**src/rtl/ha_array_reducer.sv**
```systemverilog
// ha_array_reducer: weighted reduction of four HA row pairs into a product.
// Two-stage valid/ready pipe with an optional MAC accumulator in stage 2.
module ha_array_reducer #(
  parameter int OUT_W = 16,
  parameter int ACC_W = 24,
  parameter bit SAT   = 1'b1
) (
  input  logic             clk,
  input  logic             rst_n,
  input  logic             in_valid,
  output logic             in_ready,
  input  logic [6:0]       ha_array_0_b,
  input  logic [6:0]       ha_array_1_b,
  input  logic [6:0]       ha_array_2_b,
  input  logic [6:0]       ha_array_3_b,
  input  logic [8:0]       ha_array_0_t,
  input  logic [8:0]       ha_array_1_t,
  input  logic [8:0]       ha_array_2_t,
  input  logic [8:0]       ha_array_3_t,
  input  logic             in_acc,
  input  logic             in_clr,
  output logic             out_valid,
  input  logic             out_ready,
  output logic [OUT_W-1:0] prod,
  output logic [ACC_W-1:0] acc,
  output logic             ovf
);

  localparam int RW = 10;
  localparam int PW = 13;
  localparam int SW = 17;

  typedef struct packed {
    logic [PW-1:0] p01;
    logic [PW-1:0] p23;
    logic          acc;
    logic          clr;
  } s1_t;

  // row value: sum bits at weight 2^k, carry bits two places higher
  function automatic logic [RW-1:0] row_val(
    input logic [8:0] t,
    input logic [6:0] b
  );
    return RW'(t) + {1'b0, b, 2'b00};
  endfunction

  logic [RW-1:0] w_r0;
  logic [RW-1:0] w_r1;
  logic [RW-1:0] w_r2;
  logic [RW-1:0] w_r3;
  logic [PW-1:0] w_p01;
  logic [PW-1:0] w_p23;
  s1_t           w_s1_d;

  s1_t           r_s1;
  logic          r_s1_valid;
  logic          r_s2_valid;
  logic [OUT_W-1:0] r_prod;
  logic [ACC_W-1:0] r_acc;
  logic          r_ovf;

  logic          w_s2_load;
  logic          w_in_fire;
  logic [SW-1:0] w_sum;
  logic [OUT_W-1:0] w_lo;
  logic          w_hi;
  logic [OUT_W-1:0] w_prod;
  logic          w_do_clr;
  logic          w_do_add;
  logic [ACC_W-1:0] w_acc_nxt;

  assign w_r0 = row_val(ha_array_0_t, ha_array_0_b);
  assign w_r1 = row_val(ha_array_1_t, ha_array_1_b);
  assign w_r2 = row_val(ha_array_2_t, ha_array_2_b);
  assign w_r3 = row_val(ha_array_3_t, ha_array_3_b);

  // rows r and r+1 differ by a factor of four
  assign w_p01 = PW'(w_r0) + {1'b0, w_r1, 2'b00};
  assign w_p23 = PW'(w_r2) + {1'b0, w_r3, 2'b00};

  assign w_s1_d = '{
    p01: w_p01,
    p23: w_p23,
    acc: in_acc,
    clr: in_clr
  };

  // S2 loads when S1 has data and S2 is empty or draining
  assign w_s2_load = r_s1_valid & (!r_s2_valid | out_ready);
  assign in_ready  = !r_s1_valid | (!r_s2_valid | out_ready);
  assign w_in_fire = in_valid & in_ready;

  // upper pair sits 2^4 above the lower pair
  assign w_sum = SW'(r_s1.p01) + {r_s1.p23, 4'b0000};

  generate
    if (OUT_W >= SW) begin : g_wide
      assign w_lo = OUT_W'(w_sum);
      assign w_hi = 1'b0;
    end else begin : g_narrow
      assign w_lo = w_sum[OUT_W-1:0];
      assign w_hi = |w_sum[SW-1:OUT_W];
    end
  endgenerate

  assign w_prod = (w_hi && SAT) ? '1 : w_lo;

  // clear wins over accumulate
  assign w_do_clr = r_s1.clr;
  assign w_do_add = r_s1.acc & !r_s1.clr;

  // accumulator next value for the beat entering S2
  always_comb begin
    w_acc_nxt = r_acc;
    unique case (1'b1)
      w_do_clr: w_acc_nxt = ACC_W'(w_prod);
      w_do_add: w_acc_nxt = r_acc + ACC_W'(w_prod);
      default:  w_acc_nxt = r_acc;
    endcase
  end

  // stage 1: partial pair sums plus sideband
  always_ff @(posedge clk or negedge rst_n) begin
    if (!rst_n) begin
      r_s1_valid <= 1'b0;
      r_s1       <= '0;
    end else begin
      if (in_ready)
        r_s1_valid <= in_valid;
      if (w_in_fire)
        r_s1 <= w_s1_d;
    end
  end

  // stage 2: final sum, saturation and accumulator
  always_ff @(posedge clk or negedge rst_n) begin
    if (!rst_n) begin
      r_s2_valid <= 1'b0;
      r_prod     <= '0;
      r_acc      <= '0;
      r_ovf      <= 1'b0;
    end else begin
      if (w_s2_load) begin
        r_s2_valid <= 1'b1;
        r_prod     <= w_prod;
        r_acc      <= w_acc_nxt;
        r_ovf      <= w_hi;
      end else if (out_ready) begin
        r_s2_valid <= 1'b0;
      end
    end
  end

  assign out_valid = r_s2_valid;
  assign prod      = r_prod;
  assign acc       = r_acc;
  assign ovf       = r_ovf;

endmodule

```
**config.mk**
```make
export PLATFORM = ihp-sg13g2
export DESIGN_NAME = ha_array_reducer
export DESIGN_NICKNAME = d
export VERILOG_FILES = /design/src/rtl/ha_array_reducer.sv
export SDC_FILE = /design/constraint.sdc
export NUM_CORES = 1
export LEC_CHECK = 0
export BUFFER_PORTS_ARGS = -buffer_cell sg13g2_buf_2
export CAP_MARGIN = 20
export CORE_UTILIZATION = 55
export CTS_CLUSTER_DIAMETER = 120
export DETAILED_ROUTE_END_ITERATION = 12
export MAX_ROUTING_LAYER = Metal4
export PLACE_DENSITY = 0.78
export SKIP_CTS_REPAIR_TIMING = 1
export SYNTH_ARGS = -nofsm -noshare
export SYNTH_HDL_FRONTEND = slang
export SYNTH_SLANG_ARGS = --single-unit
```
**constraint.sdc**
```tcl
create_clock -name clk -period 4.9 [get_ports clk]
set_clock_uncertainty 0.1 [all_clocks]
set_input_delay 0.245 -clock clk [delete_from_list [all_inputs] [get_ports clk]]
set_output_delay 0.245 -clock clk [all_outputs]
set_load 0.03 [all_outputs]
```
==> results of run 1 <==
final timing paths:
kind	from	to	slack, ns	cells past startpoint
setup / recovery	r_s1[19]	acc[21]	1.42	15
hold / removal	ha_array_0_t[0]	r_s1[15]	0.01	3
setup reg to reg	r_s1[19]	acc[21]	1.42	15
hold reg to reg	prod[1]	prod[1]	0.18	2
max in group asynchronous	rst_n	r_s1[4]	3.34	6
min in group asynchronous	rst_n	acc[18]	0.38	2
power by group:
part,internal [µW],switching (µW),total (µW)
Sequential,1070,148,1220
Clock,493,205,699
Combinational,744,1050,1800
Total,2310,1410,3720
cell type report:
type / count / share of cell area
inverters: 45 / 0.0188
clock buffers: 17 / 0.0575
flip-flops and latches: 71 / 0.267
repair buffers: 155 / 0.103
clock inverters: 9 / 0.00376
multi-input cells: 707 / 0.550
critical path, stage by stage, from the launching register on:
cell and delay (ns):
sg13g2_dfrbpq_1 0.23, sg13g2_a22oi_1 0.18, sg13g2_o21ai_1 0.23, sg13g2_a221oi_1 0.23, sg13g2_buf_1 0.20, sg13g2_or3_1 0.16
sg13g2_and2_1 0.18, sg13g2_buf_1 0.17, sg13g2_nand3_1 0.27, sg13g2_a21oi_1 0.22, sg13g2_a22oi_1 0.23, sg13g2_o21ai_1 0.20
sg13g2_o21ai_1 0.20, sg13g2_a22oi_1 0.27, sg13g2_a21oi_1 0.16, sg13g2_o21ai_1 0.13
routing by layer:
metal,track usage,up-vias,part of all wire
Metal1,-,3295,-
Metal2,0.225,2696,0.51
Metal3,0.152,125,0.46
Metal4,0.00112,0,0.031
Metal5,-,-,0
registers in the layout, summed over array words and instances, names as in the netlist:
| signal | count |
|---|---|
| ovf | 1 |
| out_valid | 1 |
| r_s1 | 27 |
| acc | 24 |
| r_s1_valid | 1 |
| prod | 16 |
| w_do_clr | 1 |
cells by family after synthesis:
group,share of synthesized area
compound gates,0.205
flops,0.304
xor+xnor,0.114
simple gates,0.263
buf+inv,0.0703
mux,0.0444
through the flow:
step                setup slack [ns]  utilization
finish                          1.42        0.647
CTS                             1.53        0.646
floorplan                       2.26            -
global route                    1.09        0.647
detailed placement              1.64        0.606
global placement                1.71        0.606
cells in the final DEF, fill, tap and decap left out, types with 24 or more instances in the layout:
| cell | count |
|---|---|
| sg13g2_buf_2 | 112 |
| sg13g2_dfrbpq_1 | 71 |
| sg13g2_a21oi_1 | 47 |
| sg13g2_inv_1 | 54 |
| sg13g2_nor2_1 | 79 |
| sg13g2_nand2_1 | 118 |
| sg13g2_and2_1 | 24 |
| sg13g2_buf_1 | 41 |
| sg13g2_xnor2_1 | 67 |
| sg13g2_o21ai_1 | 122 |
| sg13g2_mux2_1 | 28 |
| sg13g2_nand3_1 | 27 |
| sg13g2_a22oi_1 | 32 |
==> impl_summary.md, run 1 <==
Run status
The flow ran to the end, but the final reports show violations. The final reports fail on max-fanout violations.

Clocking
The TritonCTS clock tree is built. Counting every sink on the clock net gives 71. The clock latency reported for the late side of the worst-skew pair is 0.30 ns. The clock transition time at the flip-flop clock pins of the worst setup and hold paths is 0.03 ns. The total CTS buffers is 17. The deepest level of the CTS H-tree is 4. Counting along the longest clock path gives a buffer depth of 2.

Clock tree synthesis selected as its root buffer the cell sg13g2_buf_8.

Pwr
Power spread over the standard cell area amounts to 285 nW/µm². The analysis attributes to cell leakage a power of 0.514 µW. Total power for the finished layout comes to 3720 µW. Across the VDD grid, the largest voltage drop is 0.00666 V.

Global route
The number of antenna violations at the first check in global routing came to 0. The via count of the first global-routing pass is 6124. The largest net degree at the start of global routing is 17. The sum of overflow across all layers after global routing is 0. The total routing usage reported by global routing is 0.128. The wire length of the first global-routing pass is 35900 µm.

Final layout
The finished cells cover 13000 µm². In the final layout, flip-flops and latches occupy 3480 µm². The repair_antennas step left the layout with diodes totalling 0. Of the cells placed in the final design, the portion with a size suffix greater than 1 is 0.136. In the final layout, the multi-input gates occupy 7170 µm². From synthesis to final layout, the design area changed by 13.8%. The layout has 1095 filler cells. For this run, the post-layout net count is 1067.

The finished layout holds 1004 standard cells, fillers aside.

Die
Tap insertion was completed with 0 tapcells. The horizontal die dimension is 179 µm. After floorplanning, the core was divided into 37 placement rows. The core area is 20100 µm². Pin placement for this block handled 113 I/O pins.

The initial utilization of the core area, before any placement, comes to 0.569. The die is 179 µm tall. The area enclosed by the die boundary is 32200 µm².

STA
Timing would allow up to 287 MHz. The number of max-fanout violations in the final report is 1. Setup violations remaining at the end of the flow were counted as 0.

The setup TNS is 0 ns. The number of pins with negative max-slew slack in the final report was 0. The relative max-transition margin is 0.854. The final clock period utilization by the worst path is 0.711.

For the pin with the worst max-slew slack, the measured transition is 0.367 ns. The time the worst path needs with I/O delays and setup is 3.48 ns. Setup repair after global routing left no endpoint under its margin. The final-report hold violation count is 0. The worst hold margin is 0.0104 ns.

Route
Wire segments on Metal3 add up to 10000 µm in the final route. The average wire per standard cell is 21.8 µm. The routed layout has 6116 vias. The detail-routed via count per cell is 6.09. In the routed design, unresolved DRC markers number 0.

The post-detailed-routing wire length is 21900 µm. The initial DRC count is 395. The Metal4 routed wirelength is 672 µm. The first TritonRoute pass finished after 5 iterations. The detailed router put a total of 11200 µm of wire on Metal2. The count of nets left with antenna violations once routing finished came out at 0.

Synth
The gate count after technology mapping is 879. By area the synthesized netlist is led by sg13g2_dfrbpq_1 (30%), sg13g2_o21ai_1 (9.7%), sg13g2_xnor2_1 (8.5%). The flip-flop cell with the highest count after synthesis is sg13g2_dfrbpq_1. The flop and latch count out of synthesis is 71. Each instance of the synthesized netlist takes up on average 13.0 µm². The post-synth net total is 949. Among all cell types in the netlist, the one instantiated most often is sg13g2_o21ai_1.

The unique cell type count in the Yosys netlist is 35. Ranked by instance count, the synthesized netlist is headed by sg13g2_o21ai_1 (122), sg13g2_nand2_1 (118), sg13g2_nor2_1 (79). For this run, the number of Yosys warnings is 1. Of the synthesized area, sequential elements account for 0.304. The cell taking the most area after synthesis is sg13g2_dfrbpq_1. The mapped netlist covers 11500 µm².

The area share of the leading cell type in the synthesized netlist is 0.304.

Hold path
In this run the worst hold path is classified as in2reg.

Job
The tool flagged a number of max-cap violations equal to 0.

Placement
The number of input and output port buffers inserted is 112. Routability-driven placement finished with a final weighted congestion of 0.676. Detailed placement finished with a half-perimeter wire length of 17600 µm.

The number of cells in the design after placement is 976. Once placement finished, the instance area stood at 12200 µm².

Setup path
STA classifies the critical path startpoint as a register. In this run the worst path has a maximum fanout of 8. The required time of the critical path is 4.96 ns.

For the worst setup path, the data arrival time is 3.54 ns. The critical setup path kind is reg2reg. STA classifies the critical path endpoint as a register.
(Power assumes the default switching activity.)
==> run 2, diff against run 1 <==
--- a/config.mk
+++ b/config.mk
@@ -5,13 +5,14 @@
 export SDC_FILE = /design/constraint.sdc
 export NUM_CORES = 1
 export LEC_CHECK = 0
+export ABC_AREA = 1
 export BUFFER_PORTS_ARGS = -buffer_cell sg13g2_buf_2
 export CAP_MARGIN = 20
 export CORE_UTILIZATION = 55
 export CTS_CLUSTER_DIAMETER = 120
 export DETAILED_ROUTE_END_ITERATION = 12
 export MAX_ROUTING_LAYER = Metal4
-export PLACE_DENSITY = 0.78
+export PLACE_DENSITY = 0.8
 export SKIP_CTS_REPAIR_TIMING = 1
 export SYNTH_ARGS = -nofsm -noshare
 export SYNTH_HDL_FRONTEND = slang
==> constraint.sdc (replaced) <==
create_clock -name clk -period 3.5 [get_ports clk]
set_clock_uncertainty 0.1 [all_clocks]
set_input_delay 0.175 -clock clk [delete_from_list [all_inputs] [get_ports clk]]
set_output_delay 0.175 -clock clk [all_outputs]
set_load 0.03 [all_outputs]
==> run 2 against run 1 <==
- the run still ends with max-fanout violations unresolved
- critical path depth up 19
- core utilization up 2.0 points
- cell count down 13%
- non-clock buffer count up 4
- clock power down 17%
- via count down 18%
- die area down 14%
- worst setup slack worse by 1.1 ns
- combinational power up 19%
- largest cell class unchanged
- highest routed layer unchanged
==> impl_summary.md, run 2 <==
STA
The maximum achievable frequency came to 309 MHz (+7.7%). Setup repair after global routing left no endpoint under its margin. The number of pins with negative max-slew slack in the final report is 0 (unchanged). The transition time of the tightest slew-check pin is 0.306 ns (-0.0611 ns). The time the worst path needs with I/O delays and setup is 3.23 ns (-0.250 ns). The setup violation total in the final timing report came to 0 (unchanged). The setup TNS is 0 ns (unchanged).

The worst hold margin came to 0.0206 ns (+0.0102 ns). The number of max-fanout violations in the final report is 1 (unchanged). The final-report hold violation count is 0 (unchanged). The final clock period utilization by the worst path came to 0.923 (+0.213). The relative max-transition margin is 0.878 (+0.0244).

Die
The core area is 16800 µm² (-16%). The vertical die dimension was 166 µm (-7.2%). The horizontal die dimension was 166 µm (-7.2%). The floorplan row count is 34 (-8.1%).

The top-level port count was 113 (unchanged). The initial core utilization is 0.564 (-0.00442). The area enclosed by the die boundary came to 27700 µm² (-14%).

The number of tap instances was 0 (unchanged).

Job
The max capacitance violation total is 0 (unchanged).

Final layout
The footprint of the multi-input gates is 5480 µm² (-24%). The fraction of final layout cells sized beyond drive strength 1 is 0.179 (+0.0428). The number of antenna repair diodes came to 0 (unchanged). The library cell used most frequently in the layout, excluding fill and tap cells, is sg13g2_nand2_1.

The count of fill cells added during filler insertion came to 885 (-19%). The final-stage net count came to 939 (-12%). The share of the core filled with cells was 0.667 (+0.0200). Compared with the post-synthesis result, the final layout area differs by 18.3%.

The flip-flop count of the largest register, all copies and words added is 27 (unchanged). The total area of sequential cells is 3480 µm² (unchanged). Leaving out fill and tap cells, the most frequent cells in the layout are sg13g2_nand2_1 (117), sg13g2_buf_2 (113), sg13g2_inv_1 (77). The register containing the most flip-flops in the final layout is r_s1.

Setup path
The critical path's largest stage delay is 0.20 ns (-0.07 ns). The largest individual stage delay along the critical path comes from the cell sg13g2_dfrbpq_1. The critical setup path kind is reg2reg. The element type at the critical path start is a register. The dominant cell type by count on the critical path is sg13g2_nand2_2. The required time of the critical path came to 3.62 ns (-1.34 ns). The biggest fanout along the worst timing path was 6 (-2). The kind of end point of the critical path is a register. The signal arrival time at the worst endpoint is 3.35 ns (-0.19 ns).

Synth
The largest total area in the synthesized netlist belongs to sg13g2_dfrbpq_1. Yosys attributes the largest share of cell area to sg13g2_dfrbpq_1 (37%), sg13g2_xor2_1 (10%), sg13g2_nand2_1 (8.9%). The post-synthesis sequential area ratio is 0.366 (+0.0623). The post-synth net total is 778 (-18%). The number of warnings reported in the yosys synthesis log is 1 (unchanged). The flip-flop cell with the highest count after synthesis is sg13g2_dfrbpq_1. Counting instances in the post-synthesis netlist gives the leading cell types as sg13g2_nand2_1 (117), sg13g2_dfrbpq_1 (71), sg13g2_inv_1 (68).

The area share of the leading cell type in the synthesized netlist is 0.366 (+0.0623). The gate count after technology mapping is 708 (-19%). The post-synthesis cell area is 9500 µm² (-17%). The synthesized area per cell is 13.4 µm² (+3.0%).

The unique cell type count in the Yosys netlist is 29 (-17%). Among all cell types in the netlist, the one instantiated most often is sg13g2_nand2_1. The flop and latch count out of synthesis came to 71 (unchanged).

Placement
The number of input and output port buffers inserted came to 112 (unchanged). The placer's final routability congestion estimate came to 0.699 (+3.4%). The estimated wirelength of the detail-placed design came to 14400 µm (-18%).

Pwr
The worst ir drop on vdd is 0.0137 V (+110%). The total power divided by cell area is 388 nW/µm² (+36%). The leakage power figure was 0.416 µW (-19%).

Route
The routed length on Metal2 came to 9180 µm (-18%). The total via count after detailed routing was 4993 (-18%). The initial DRC count is 256 (-35%). The total length of routed Metal3 wires is 7620 µm (-24%). The average wire per standard cell is 20.3 µm (-7.0%). The number of search-and-repair iterations in the first detailed-routing pass came to 5 (unchanged).

The detail-routed via count per cell is 5.70 (-6.4%). The total DRC errors in the routed layout came to 0 (unchanged). The post-detailed-routing wire length is 17800 µm (-19%). The Metal4 routed wirelength was 967 µm (+44%). The count of antenna-violating nets left after detailed routing is 0 (unchanged).

Clocking
TritonCTS built the clock tree. The clock transition time at the flip-flop clock pins of the worst setup and hold paths is 0.03 ns (about the same). The total CTS buffers is 17 (unchanged). The clock sink count is 71 (unchanged).

The clock latency reported for the late side of the worst-skew pair came to 0.34 ns (+0.04 ns). The deepest level of the CTS H-tree is 4 (unchanged). The clock tree buffer depth is 2 (unchanged). Clock tree synthesis selected as its root buffer the cell sg13g2_buf_4.

Run status
The flow ran to the end, but the final reports show violations. The checks that failed: max-fanout violations.

Global route
The number of antenna violations at the first check in global routing is 0 (unchanged). The largest net degree at the start of global routing is 17 (unchanged). The sum of overflow across all layers after global routing is 0 (unchanged). The total routing usage reported by global routing is 0.120 (-0.00854).

The via count of the first global-routing pass is 4930 (-19%). The wire length of the first global-routing pass is 28400 µm (-21%).

Hold path
The type of the tightest min-delay check is in2reg.
==> run 2: changes by cell type in the layout (fill, tap and decap cells not counted), moves of 14 or more <==
cell            delta
sg13g2_nor2_1     -16
sg13g2_nor3_1     -14
sg13g2_inv_1      +23
sg13g2_buf_16     -16
sg13g2_xor2_1     +44
sg13g2_xnor2_1    -31
sg13g2_mux2_1     -21
sg13g2_buf_8      +15
sg13g2_or2_1      -15
sg13g2_a22oi_1    -30
sg13g2_nand2_2    +15
sg13g2_o21ai_1    -60
==> run 2: final cells by class <==
cell class / instances / share of cell area
Clock inverter: 9 / 0.00436
Sequential cell: 71 / 0.309
Clock buffer: 17 / 0.0349
Inverter: 70 / 0.0342
Multi-Input combinational cell: 550 / 0.487
Timing Repair Buffer: 159 / 0.130
==> run 2: per-stage QoR <==
| stage | total power (µW) | worst slack, ns | instances | cell area [µm²] |
|---|---|---|---|---|
| 6_report | 4360 | 0.269 | 876 | 11200 |
| 4_1_cts | 4340 | 0.271 | 864 | 11100 |
| 2_1_floorplan | 3220 | 0.752 | 708 | 9500 |
| 3_3_place_gp | 3660 | 0.474 | 838 | 10600 |
| 5_1_grt | 4670 | 0.00670 | 876 | 11200 |
| 3_5_place_dp | 3750 | 0.295 | 838 | 10600 |
==> run 2: final timing paths <==
| kind | start | end | slack, ns | cells after the start |
|---|---|---|---|---|
| hold reg to reg | r_s1[18] | r_s1[18] | 0.19 | 2 |
| setup reg to reg | r_s1[2] | acc[23] | 0.27 | 34 |
| max in group asynchronous | rst_n | r_s1[20] | 2.27 | 5 |
| hold / removal | in_valid | r_s1[16] | 0.02 | 3 |
| min in group asynchronous | rst_n | out_valid | 0.32 | 2 |
| setup / recovery | r_s1[2] | acc[23] | 0.27 | 34 |
==> run 2: cell families (layout without fill, tap and decap cells) <==
logic type	after synthesis	in the layout	share of synthesized area
simple gates	296	296	0.255
compound gates	142	142	0.147
xor+xnor	103	103	0.157
buf+inv	87	255	0.0577
flops	71	71	0.366
mux	9	9	0.0176
==> run 2: critical path: cells and delay by family (launching register included) <==
kind	cells	cell delay, ns
AND/OR/NAND/NOR	27	2.03
AO/OA/AOI/OAI	4	0.47
flip-flops	1	0.20
buffers and inverters	2	0.18
XOR/XNOR	1	0.15
==> run 2: power breakdown <==
| group | internal, µW | total, µW | switching [µW] |
|---|---|---|---|
| Clock | 352 | 577 | 225 |
| Sequential | 1500 | 1640 | 133 |
| Combinational | 837 | 2140 | 1310 |
==> run 2: metal layers <==
metal | GRT usage | part of all wire
Metal2 | 0.222 | 0.52
Metal3 | 0.133 | 0.43
Metal4 | 0.000491 | 0.054
Metal5 | - | 0
